===== src/rtl/mips_int_ctrl.sv =====
// Vectored interrupt controller: synchronised edge/level channels, fixed lowest-index priority.
// Build option: define INT_NESTING_EN to let strictly higher-priority channels preempt service.
module mips_int_ctrl #(
    parameter int unsigned NUM_IRQ    = 8,
    parameter logic [31:0] VEC_BASE   = 32'h0000_0180,
    parameter int unsigned VEC_STRIDE = 8
) (
    input  logic                       clk,
    input  logic                       rst,
    input  logic [NUM_IRQ-1:0]         irq,
    output logic                       int_req,
    input  logic                       int_ack,
    input  logic                       int_eoi,
    output logic [$clog2(NUM_IRQ)-1:0] int_id,
    output logic [31:0]                int_vec,
    input  logic                       cfg_we,
    input  logic                       cfg_sel,
    input  logic [NUM_IRQ-1:0]         cfg_wdata,
    output logic [NUM_IRQ-1:0]         pending
);
    localparam int unsigned IdW = $clog2(NUM_IRQ);
    localparam logic [NUM_IRQ-1:0] One = {{(NUM_IRQ-1){1'b0}}, 1'b1};

    typedef logic [NUM_IRQ-1:0] vec_t;

    // One-hot of the lowest set bit (highest priority), zero if none.
    function automatic vec_t lowest(input vec_t v);
        return v & (~v + One);
    endfunction

    // Channels permitted to request while the given in-service set is active.
    function automatic vec_t allowed(input vec_t in_svc);
`ifdef INT_NESTING_EN
        return lowest(in_svc) - One;
`else
        return (in_svc == '0) ? '1 : '0;
`endif
    endfunction

    function automatic logic [IdW-1:0] onehot_id(input vec_t oh);
        logic [IdW-1:0] id;
        id = '0;
        for (int unsigned i = 0; i < NUM_IRQ; i++) begin
            if (oh[i]) id = IdW'(i);
        end
        return id;
    endfunction

    vec_t           sync1_q, sync2_q, sync3_q;
    vec_t           mask_q, mask_d, mode_q, mode_d;
    vec_t           pending_q, pending_d, in_service_q, in_service_d;
    logic           int_req_q, int_req_d;
    logic [IdW-1:0] int_id_q, int_id_d;
    vec_t           rise, eligible, in_service_eoi, ack_pool, ack_oh, ack_clr;
    logic           ack_take;

    always_ff @(posedge clk or negedge rst) begin
        if (!rst) begin
            sync1_q      <= '0;
            sync2_q      <= '0;
            sync3_q      <= '0;
            mask_q       <= '1;
            mode_q       <= '0;
            pending_q    <= '0;
            in_service_q <= '0;
            int_req_q    <= 1'b0;
            int_id_q     <= '0;
        end else begin
            sync1_q      <= irq;
            sync2_q      <= sync1_q;
            sync3_q      <= sync2_q;
            mask_q       <= mask_d;
            mode_q       <= mode_d;
            pending_q    <= pending_d;
            in_service_q <= in_service_d;
            int_req_q    <= int_req_d;
            int_id_q     <= int_id_d;
        end
    end

    always_comb begin
        rise     = sync2_q & ~sync3_q;
        eligible = pending_q & ~mask_q & ~in_service_q;

        // EOI retires first so a same-cycle ack sees the updated in-service set.
        in_service_eoi = in_service_q;
        if (int_eoi) in_service_eoi = in_service_q & ~lowest(in_service_q);

        ack_pool = pending_q & ~mask_q & ~in_service_eoi & allowed(in_service_eoi);
        ack_oh   = lowest(ack_pool);
        ack_take = int_ack && int_req_q && (ack_pool != '0);
        ack_clr  = ack_take ? ack_oh : '0;

        in_service_d = in_service_eoi | ack_clr;
        // Edge channels: a new rise beats a same-cycle ack clear. Level channels track the line.
        pending_d = (mode_q & ((pending_q & ~ack_clr) | rise)) | (~mode_q & sync2_q);
        int_req_d = !ack_take && ((eligible & allowed(in_service_q)) != '0);

        int_id_d = int_id_q;
        if (ack_take) begin
            int_id_d = onehot_id(ack_oh);
        end else if ((in_service_eoi != in_service_q) && (in_service_eoi != '0)) begin
            int_id_d = onehot_id(lowest(in_service_eoi));
        end

        mask_d = mask_q;
        mode_d = mode_q;
        if (cfg_we) begin
            if (cfg_sel) mode_d = cfg_wdata;
            else         mask_d = cfg_wdata;
        end
    end

    assign int_req = int_req_q;
    assign int_id  = int_id_q;
    assign pending = pending_q;
    assign int_vec = VEC_BASE + 32'(int_id_q) * VEC_STRIDE;

endmodule

===== config.mk =====
export PLATFORM = ihp-sg13g2
export DESIGN_NAME = mips_int_ctrl
export DESIGN_NICKNAME = d
export VERILOG_FILES = /design/src/rtl/mips_int_ctrl.sv
export SDC_FILE = /design/constraint.sdc
export NUM_CORES = 1
export LEC_CHECK = 0
export ABC_CLOCK_PERIOD_IN_PS = 1400
export BUFFER_PORTS_ARGS = -buffer_cell sg13g2_buf_2
export CAP_MARGIN = 20
export CORE_AREA = 18 18 92 168
export DETAILED_ROUTE_END_ITERATION = 8
export DIE_AREA = 0 0 110 186
export MAX_ROUTING_LAYER = Metal4
export PLACE_DENSITY = 0.84
export SYNTH_ARGS = -nofsm -noshare
export SYNTH_HDL_FRONTEND = slang
export SYNTH_SLANG_ARGS = --single-unit

===== constraint.sdc =====
create_clock -name clk -period 1.4 [get_ports clk]
set_input_delay 0.21 -clock clk [delete_from_list [all_inputs] [get_ports clk]]
set_output_delay 0.21 -clock clk [all_outputs]
set_load 0.005 [all_outputs]

* Word level (Yosys, flattened, before mapping)
Index checks and enable logic that the tools add are counted.
Storage, ports and cells: register bits 60, input port bits 22
Cells by class: add/subtract/negate cells 4, equal/unequal tests 1, muxes and demuxes 20, bitwise gates (word level) 25, reduce and logical (&&, ||, !) cells 13
Operators with widths (number):
- 8-bit bitwise AND | 13
- 8-bit inverter | 8
- 3-bit 2-to-1 mux | 14
- 8-bit 2-to-1 mux | 4
- 8-bit by 1-bit adder with 8-bit output, second input constant | 3
- 8-bit OR | 3
- 8-bit nonzero test | 3
- 8-bit zero test | 2
- 9-bit by 6-bit adder with 10-bit output, first input constant | 1
- 8-bit inequality test | 1
- 1-bit logical AND | 4
- 2-bit AND reduction | 2
- 1-bit 2-to-1 mux | 2
- 2-bit nonzero test | 1
- 1-bit zero test | 1
- 1-bit inverter | 1

* Logic depth before layout (Yosys ltp)
Gate-level depths: netlist of the first run.
depth in word-level cells 20, depth in mapped cells 8, gate-level depth less buffers 6

* Least setup slack after synthesis of the first run
No wires, ideal clock.
path kind flip-flop to flip-flop, from register in_service_q[0], to register pending_q[3] (netlist: pending[3]), setup time 0.119 ns, data arrival time 1.165 ns, required time 1.281 ns, path slack 0.115 ns, stages on the path, launching flop included 9, buffers on the path 2, clock period less this slack 1.285 ns, path through dfrbpq_1 > nand2b_2 > buf_8 > nor4_2 > nor2_1 > a221oi_1 > buf_2 > nand4_1 > a21o_1
On the way: cells in the longest elaborated chain, start to end 18
Ends and longest elaborated chain:
- start, declared | line 51 | vec_t pending_q, pending_d, in_service_q, in_service_d;
- start signal, assigned | line 75 | in_service_q <= in_service_d;
- 8-bit inverter | line 28 | return v & (~v + One);
- 8-bit by 1-bit adder with 8-bit output | line 28
- 8-bit bitwise AND | line 28
- 8-bit inverter | line 87 | if (int_eoi) in_service_eoi = in_service_q & ~lowest(in_service_q);
- 8-bit bitwise AND | line 87
- 8-bit 2-to-1 mux * | line 87
- 8-bit zero test or 8-bit inverter (tied branches) | line 36, 89
- 8-bit 2-to-1 mux or 8-bit bitwise AND (tied branches) | line 36, 89
- (+3 left out)
- 8-bit bitwise AND | line 28
- 8-bit 2-to-1 mux * | line 92 | ack_clr = ack_take ? ack_oh : '0;
- 8-bit inverter * | line 96 | pending_d = (mode_q & ((pending_q & ~ack_clr) | rise)) | (~mode_q & sync2_q);
- 8-bit bitwise AND * | line 96
- 8-bit OR * | line 96
- 8-bit bitwise AND * | line 96
- 8-bit OR * | line 96
- net pending_d[3] | line 51
- end signal, assigned | line 74 | pending_q <= pending_d;
- end, declared | line 51
The timed path passes the listed nets; every way through them passes the cells marked *. A chain may end at the register's enable or synchronous reset.

* Worst setup path after layout of the first run
from register in_service_q[0], to register pending_q[2] (netlist: pending[2])
Same word-level chain as after synthesis.

==> reports/metrics.sh, run 1 <==
GLOBALROUTEOVERFLOWTOTAL=0
FINALHOLDWORSTSLACK_NS=0.0693
REPORT.POWER.TOTAL_uW=5980
VIA_COUNT=2416
SYNTH_TOP_AREA_SHARE_PCT=56.9
SETUP.WORST_PATH.END_CLASS='flop'
ROUTED_WL_UM=10500
MASTER_CELL_OF_THE_CLOCK_ROOT_BUFFER='buf_8'
AREA.SEQUENTIAL_UM2=2940
POST_SYNTH_INST_COUNT=299
ANTENNADIODECOUNT=0
GPL.FINAL_WEIGHTED_CONGESTION=0.653
CP-START-KIND='flop'
WORSTSKEWPAIRLATENCY_NS=0.29
PLACEMENT_ROWS=39
DRT-WIRELENGTH-PER-CELL_UM=26.3
TRITONCTS.NUM_BUFFERS=17
CP_DATA_REQUIRED_TIME_NS=1.56
FP.DIEH_UM=186
WORST_SETUP_HOLD_PATH_CLK_SLEW_NS=0.03
ACHIEVABLE-FREQUENCY_MHz=712
CRITPATHMAXFANOUT=8
FIRST_GLOBAL_VIAS=2403
CORE_REGION_AREA_UM2=10800
LAYOUT-DRIVE-GT1-SHARE_PCT=19.5
MAXIMUM_NUMBER_OF_PINS_ON_ONE_NET_BEFORE_GLOBAL_ROUTE_REPAIR=17
SYN_WARNINGS=1
POSTSYNTHREGISTERBITS=60
SLEW_HEADROOM_PCT=86.7
CTS-HTREE-LEVELS=4
FLOORPLAN.DIE_AREA_UM2=20500
SETUP_SLACK_PLACEMENT_NS=-0.0795
DRT-PASS1-ITER-COUNT=4
ROUTED_VIA_COUNT_DIVIDED_BY_CELL_COUNT=6.04
HOLD_VIOL_FINAL=0
INITIAL_CORE_UTIL_PCT=47.7
NETLIST_AREA_UM2=5160
YOSYS-TOP-CELLS-AREA='dfrbpq_1, nand2_1, o21ai_1'
CRIT_PATH_TOP_DELAY_CELL='dfrbpq_2'
MAX-VDD-IR-DROP_mV=8.06
RSZ0062_AT_GRT='yes'
FINALWORSTSETUPSLACK_NS=-0.00444
POWERDENSITY_nW_PER_UM2=887
SYNTHDOMINANTAREACELLTYPE='dfrbpq_1'
SYNTH.YOSYS.SEQ_AREA_SHARE_PCT=56.9
FLOORPLAN.TAPCELLS=0
PLACE.PORT_BUFFERS=36
CP_NUM_BUF_INV=4
POST_ROUTE_FRACTION_OF_THE_PERIOD_CONSUMED_BY_THE_CRITICAL_PATH_PCT=100
VIOLATIONS='fanout limit, setup timing'
DRC=0
GROUTE.USAGE.OVERALL_PCT=10.4
FILLERINSTANCES=526
MAX_FANOUT_VIOLATION_COUNT=1
LAYOUT-AREA-OVERHEAD-VS-SYNTH_PCT=30.5
POSTSYNTHAREAPERCELL_UM2=17.3
RUN_STATUS='finished with violations'
CTS_MAX_PATH_BUFFERS=2
FINAL_NET_COUNT=420
WORST-ENDPOINT-ARRIVAL_NS=1.57
CLOCK-SKEW-FINAL_NS=0.00906
IOS=66
DIE_WIDTH_UM=110
MULTI_INPUT_COMB_AREA_UM2=1880
TRITONCTS='done'
FIN_TNS_SETUP_NS=-0.00577
DRV_SLEW=0
MAX_CAP_VIOLATIONS=0
R2R.WORST_PATH.CELLS=10
FIRST_PASS_GRT_WIRE_LENGTH_UM=16300
LAYOUT_MIN_CYCLE_TIME_NS=1.40
CRITICAL_PATH_CLASS='flop to flop'
INITIALDRTVIOLATIONCOUNT=216
FINALSETUPVIOLATIONS=2
CLOCK_SINK_COUNT=60
WORST_SLEW_PIN_SLEW_NS=0.333
ANTENNA_VIOLATIONS_BEFORE_REPAIR=0
LEAKAGEPOWER_uW=0.313
SYNTH_CELL_TYPE_COUNT=31
WORSTHOLDPATHCELLS=2
CP_NUM_CELLS=10
CRITPATHTOPFAMILY='buffers and inverters'
HOLD_WC_PATH_TYPE='input port to flop'
WORST_STAGE_DELAY_ON_THE_CRITICAL_PATH_NS=0.18
DRTANTENNAVIOLNETS=0
DPL_WIRE_LENGTH_UM=8230
TIMING.CRITICAL_PATH.CELLS='nand2b_2, buf_2, nor2_1, a221oi_1, buf_2, a221oi_1, buf_4, buf_8, and3_1, o21ai_1'
==> per-layer routing <==
metal	vias up	track usage (%)	routed length, um
Metal5	-	-	0
Metal4	0	0.387	609
Metal3	117	9.42	3870
Metal2	1072	21.9	6040
Metal1	1227	-	-
==> state kept, by name, summed over array words and instances (netlist names) <==
name,cells
int_id,3
sync2_q,8
mode_q,8
int_req,1
in_service_q,8
mask_q,8
sync1_q,8
sync3_q,8
pending,8
==> cells by family (layout without fill, tap and decap cells) <==
family,after synthesis,in the layout,share of synthesized area [%]
compound gates,56,56,11.0
buf+inv,50,124,7.17
flops,60,60,56.9
mux,9,9,3.16
other cells,2,29,0.281
simple gates,122,122,21.5
==> cells in the final DEF, fill, tap and decap left out, types with 2 or more instances in the layout <==
| master | netlist | routed |
|---|---|---|
| a21o_1 | 5 | 5 |
| o21ai_1 | 32 | 32 |
| tielo | 1 | 27 |
| nor3_1 | 6 | 6 |
| dlygate4sd3_1 | 0 | 8 |
| nand4_1 | 5 | 5 |
| a22oi_1 | 7 | 7 |
| buf_2 | 5 | 44 |
| a221oi_1 | 5 | 5 |
| nand2b_1 | 4 | 4 |
| nand2_1 | 44 | 43 |
| buf_16 | 0 | 16 |
| nor2_2 | 0 | 2 |
| or2_1 | 5 | 4 |
| mux2_1 | 9 | 9 |
| nor4_2 | 2 | 4 |
| buf_8 | 1 | 4 |
| and2_1 | 8 | 8 |
| a21oi_1 | 7 | 6 |
| buf_1 | 34 | 37 |
| and4_1 | 3 | 3 |
| tiehi | 1 | 2 |
| nor2_1 | 14 | 12 |
| nand3_1 | 10 | 10 |
| nor4_1 | 6 | 4 |
| dfrbpq_1 | 60 | 59 |
| nor2b_1 | 3 | 3 |
| and3_1 | 7 | 7 |
| inv_1 | 10 | 14 |
==> power by group <==
group	switching, uW	internal (uW)
Clock	605	1710
Sequential	123	2570
Combinational	504	458
==> area by class of cell <==
type / instances / share of cell area [%]
Sequential cell: 60 / 43.6
Multi-Input combinational cell: 187 / 27.9
Timing Repair Buffer: 93 / 13.1
Clock buffer: 17 / 11.1
Tie cell: 29 / 3.12
Inverter: 10 / 0.808
Clock inverter: 4 / 0.323
==> cells in the mapped netlist, drive strengths merged <==
library cell and instances:
and2 8, a21o 5, a22oi 7, nand3 10, dfrbpq 60, nor2 14, or2 5, inv 10
tielo 1, and4 3, nor3 6, mux2 9, nand3b 1, nand2 44, or3 1, nand2b 5
nor4 8, nand4 5, a21oi 7, tiehi 1, and3 8, buf 40, o21ai 32, a221oi 5
nor2b 4
==> path summary, 6_finish.rpt <==
check                                     start         endpoint  slack (ns)
worst max-delay path            in_service_q[0]       pending[2]      -0.004
worst min-delay path               cfg_wdata[3]        mask_q[3]        0.07
worst max register to register  in_service_q[0]       pending[2]      -0.004
worst min register to register       sync1_q[5]       sync2_q[5]        0.19
max in group asynchronous                   rst  in_service_q[6]        0.76
min in group asynchronous                   rst        mask_q[1]        0.17
==> what timing repair did <==
item,4_1_cts,5_1_grt
hold buffers,6,2
pin swaps,2,13
hold endpoints to repair,6,2
endpoints found under the setup margin,4,19
gates resized for setup,0,17
setup buffers,3,5
gates cloned,0,0
==> through the flow <==
| step | utilization, % | instance area (um^2) | std cells |
|---|---|---|---|
| after floorplan | - | 5360 | 326 |
| after CTS | 60.7 | 6570 | 393 |
| after global placement | 52.4 | 5670 | 363 |
| after detailed placement | 52.4 | 5670 | 363 |
| final | 62.2 | 6740 | 400 |
| after global routing | 62.2 | 6740 | 400 |
Power figures use the tool's default switching activity.
==> run 2: changes to the inputs <==
Settings changed: ABC_AREA set to 1, CORE_AREA 18 18 92 168 to 18 18 90 163, DIE_AREA 0 0 110 186 to 0 0 108 181.
==> run 2 against run 1 <==
  * The flow still finishes with violations (fanout limit, setup timing)
  * First-iteration DRC count down 15%
  * Flip-flop and latch count unchanged
  * Via count up 4.5%
  * Fmax down 22%
  * Cell count up 13%
  * Count of clock-buffer cells in the layout unchanged
  * Synthesized area down 5.8%
  * Clock skew down 0.0024 ns
  * Final area up 3.7%
  * Power up 10%
  * Worst hold slack better by 0.0018 ns
  * Register-to-register slack worse by 0.39 ns
==> reports/metrics.sh, run 2 <==
FIRST_GLOBAL_VIAS=2509
GROUTE.USAGE.OVERALL_PCT=11.6
CTS-HTREE-LEVELS=4
HOLD_WC_PATH_TYPE='input port to flop'
WORSTHOLDENDPOINT='mask_q[5]'
SYNTH_TOP_AREA_SHARE_PCT=60.5
FINALHOLDWORSTSLACK_NS=0.0711
NETLIST_AREA_UM2=4860
POST_SYNTH_INST_COUNT=293
SYNTHTOPCELLSBYCOUNT='nand2_1, dfrbpq_1, buf_1'
CORE_REGION_AREA_UM2=10300
SYNTH.YOSYS.SEQ_AREA_SHARE_PCT=60.5
FP.DIEH_UM=181
TRITONCTS='done'
MAX_FANOUT_VIOLATION_COUNT=1
MAXIMUM_NUMBER_OF_PINS_ON_ONE_NET_BEFORE_GLOBAL_ROUTE_REPAIR=17
LAYOUT.CELLS.MOST_COMMON='buf_1'
WORSTREG2REGEND='in_service_q[1]'
MASTER_CELL_OF_THE_CLOCK_ROOT_BUFFER='buf_8'
ROUTED_WL_UM=11400
WORST-ENDPOINT-ARRIVAL_NS=1.97
WORST_SLEW_PIN_SLEW_NS=0.371
CLOCK_SINK_COUNT=60
INITIALDRTVIOLATIONCOUNT=184
HOLD_PATH_STARTPOINT='cfg_wdata[5]'
SYNTH_CELL_TYPE_COUNT=23
CLOCK-SKEW-FINAL_NS=0.00666
DRT-WIRELENGTH-PER-CELL_UM=25.4
VIOLATIONS='fanout limit, setup timing'
WORST_SETUP_HOLD_PATH_CLK_SLEW_NS=0.03
ANTENNA_VIOLATIONS_BEFORE_REPAIR=0
CTS_MAX_PATH_BUFFERS=2
DRC=0
REPORT.POWER.TOTAL_uW=6580
DRT-PASS1-ITER-COUNT=4
SYNTHMUXAREASHARE_PCT=2.99
YOSYS-TOP-CELLS-AREA='dfrbpq_1, nand2_1, buf_1'
CRITICAL_PATH_CLASS='flop to flop'
ROUTED_VIA_COUNT_DIVIDED_BY_CELL_COUNT=5.61
ACHIEVABLE-FREQUENCY_MHz=559
REG2REG_FROM='in_service_q[1]'
SYN_WARNINGS=1
LAYOUT.CELLS.MOST_COMMON_LIST='buf_1, nand2_1, dfrbpq_1'
DIE_WIDTH_UM=108
AREA.SEQUENTIAL_UM2=2950
WL_METAL4_UM=1070
INITIAL_CORE_UTIL_PCT=47.3
PLACE.PORT_BUFFERS=36
RUN_STATUS='finished with violations'
FLOORPLAN.TAPCELLS=0
POSTSYNTHREGISTERBITS=60
FIRST_PASS_GRT_WIRE_LENGTH_UM=17400
ANTENNADIODECOUNT=0
SYNTH_COMB_AREA_LEADER='simple AND/OR/NAND/NOR gates'
FIN_TNS_SETUP_NS=-6.19
UTILIZATION_PCT=68.0
LAYOUT-DRIVE-GT1-SHARE_PCT=26.9
GPL.FINAL_WEIGHTED_CONGESTION=0.679
CP-START-KIND='flop'
VIA_COUNT=2525
STDCELL_COUNT=450
MULTI_INPUT_COMB_AREA_UM2=1680
MOST_FREQUENTLY_USED_FLOP_MASTER_AFTER_SYNTHESIS='dfrbpq_1'
CP_DATA_REQUIRED_TIME_NS=1.57
R2R.WORST_PATH.CELLS=16
POSTSYNTHAREAPERCELL_UM2=16.6
FLOORPLAN.DIE_AREA_UM2=19500
WORSTHOLDPATHCELLS=2
FILLERINSTANCES=472
SYNTHDOMINANTAREACELLTYPE='dfrbpq_1'
LEAKAGEPOWER_uW=0.266
POST_ROUTE_FRACTION_OF_THE_PERIOD_CONSUMED_BY_THE_CRITICAL_PATH_PCT=128
DPL_WIRE_LENGTH_UM=7450
WORSTSKEWPAIRLATENCY_NS=0.29
MAX_CAP_VIOLATIONS=0
SYNTH-SIMPLE-AREA-SHARE_PCT=23.9
ROUTE.METAL3.WL_UM=3860
FINAL_NET_COUNT=470
FINALWORSTSETUPSLACK_NS=-0.390
WL_METAL2_UM=6490
MAX-VDD-IR-DROP_mV=8.78
CRITPATHMAXFANOUT=8
SYNTH_XOR_XNOR_AREA_SHARE_PCT=0
IOS=66
LAYOUT_MIN_CYCLE_TIME_NS=1.79
DRTANTENNAVIOLNETS=0
FINALSETUPVIOLATIONS=20
LAYOUT-AREA-OVERHEAD-VS-SYNTH_PCT=43.8
PLACEMENT_ROWS=38
PLACED_CELLS_INCL_TAPS=384
GLOBALROUTEOVERFLOWTOTAL=0
SYNTH_MOST_COMMON_CELL='nand2_1'
DRV_SLEW=0
REGTOREGSETUPSLACK_NS=-0.39
HOLD_VIOL_FINAL=0
SETUP.WORST_PATH.END_CLASS='flop'
TRITONCTS.NUM_BUFFERS=17
SHARE_OF_THE_SYNTHESIZED_AREA_IN_COMPOUND_GATES_AO_OA_AOI_OAI_PCT=4.63
POWERDENSITY_nW_PER_UM2=941
RSZ0062_AT_GRT='yes'
SLEW_HEADROOM_PCT=85.2
run 2: cell types whose count changed after synthesis, sizes merged, moves of 7 or more:
cell	change
and2	-8
and3	-8
buf	-7
inv	+15
nand2	+37
nor2	+7
o21ai	-15
run 2: layer usage:
layer,vias to the layer above,share of wire [%],GRT usage (%)
Metal1,1245,-,-
Metal2,1124,57,23.8
Metal3,156,34,10.0
Metal4,0,9.4,1.52
Metal5,-,0,-
run 2: area by class of cell:
cell class	instances	share of cell area, %
repair buffers	142	17.6
clock buffers	17	10.7
flip-flops and latches	60	42.2
tie cells	29	3.01
inverters	25	2.08
clock inverters	4	0.312
multi-input cells	173	24.1
run 2: power by group:
part	internal, uW	total (uW)	switching [uW]
logic	709	1580	866
registers	2580	2680	99.0
clock network	1710	2320	609
total	5000	6580	1570
run 2: how the worst max path moves through the flow:
stage                    start              end  slack, ns  cells past startpoint
2_1_floorplan  in_service_q[1]       pending[0]      -0.04                     14
3_3_place_gp           int_eoi       pending[7]      -0.19                     15
3_5_place_dp           int_eoi       pending[7]      -0.31                     15
4_1_cts        in_service_q[0]       pending[0]      -0.23                     15
5_1_grt        in_service_q[1]  in_service_q[1]      -0.45                     16
6_report       in_service_q[1]  in_service_q[1]      -0.39                     16
run 2: what timing repair did:
action                     CTS  global route
hold endpoints to repair     3             5
gates resized for setup     24            25
hold buffers                 3             5
setup endpoints to repair   20            20
pin swaps                   13            18
setup buffers               40             5
run 2: metrics by stage:
stage	area [um^2]	setup WS, ns
finish	6990	-0.390
global route	6990	-0.452
floorplan	5080	-0.0409
CTS	6810	-0.226
global placement	5620	-0.188
detailed placement	5620	-0.305
run 2: cell families after synthesis:
logic type / count (synthesis)
AOI/OAI and AO/OA: 24
and+or+nand+nor: 141
DFF: 60
buffers and inverters: 58
other: 2
muxes: 8
run 2: critical path: stages (launching register included):
cell and delay, ns:
dfrbpq_2 0.20, nor2_2 0.09, nand3_1 0.16, nand2_2 0.06
nand3_1 0.14, nor2_2 0.11, nand2_2 0.10, buf_8 0.11
nor2_2 0.06, inv_1 0.06, nand3_1 0.07, nor2b_2 0.05
nor2_2 0.15, buf_2 0.13, nand2_2 0.06, buf_1 0.09
nand2_2 0.03
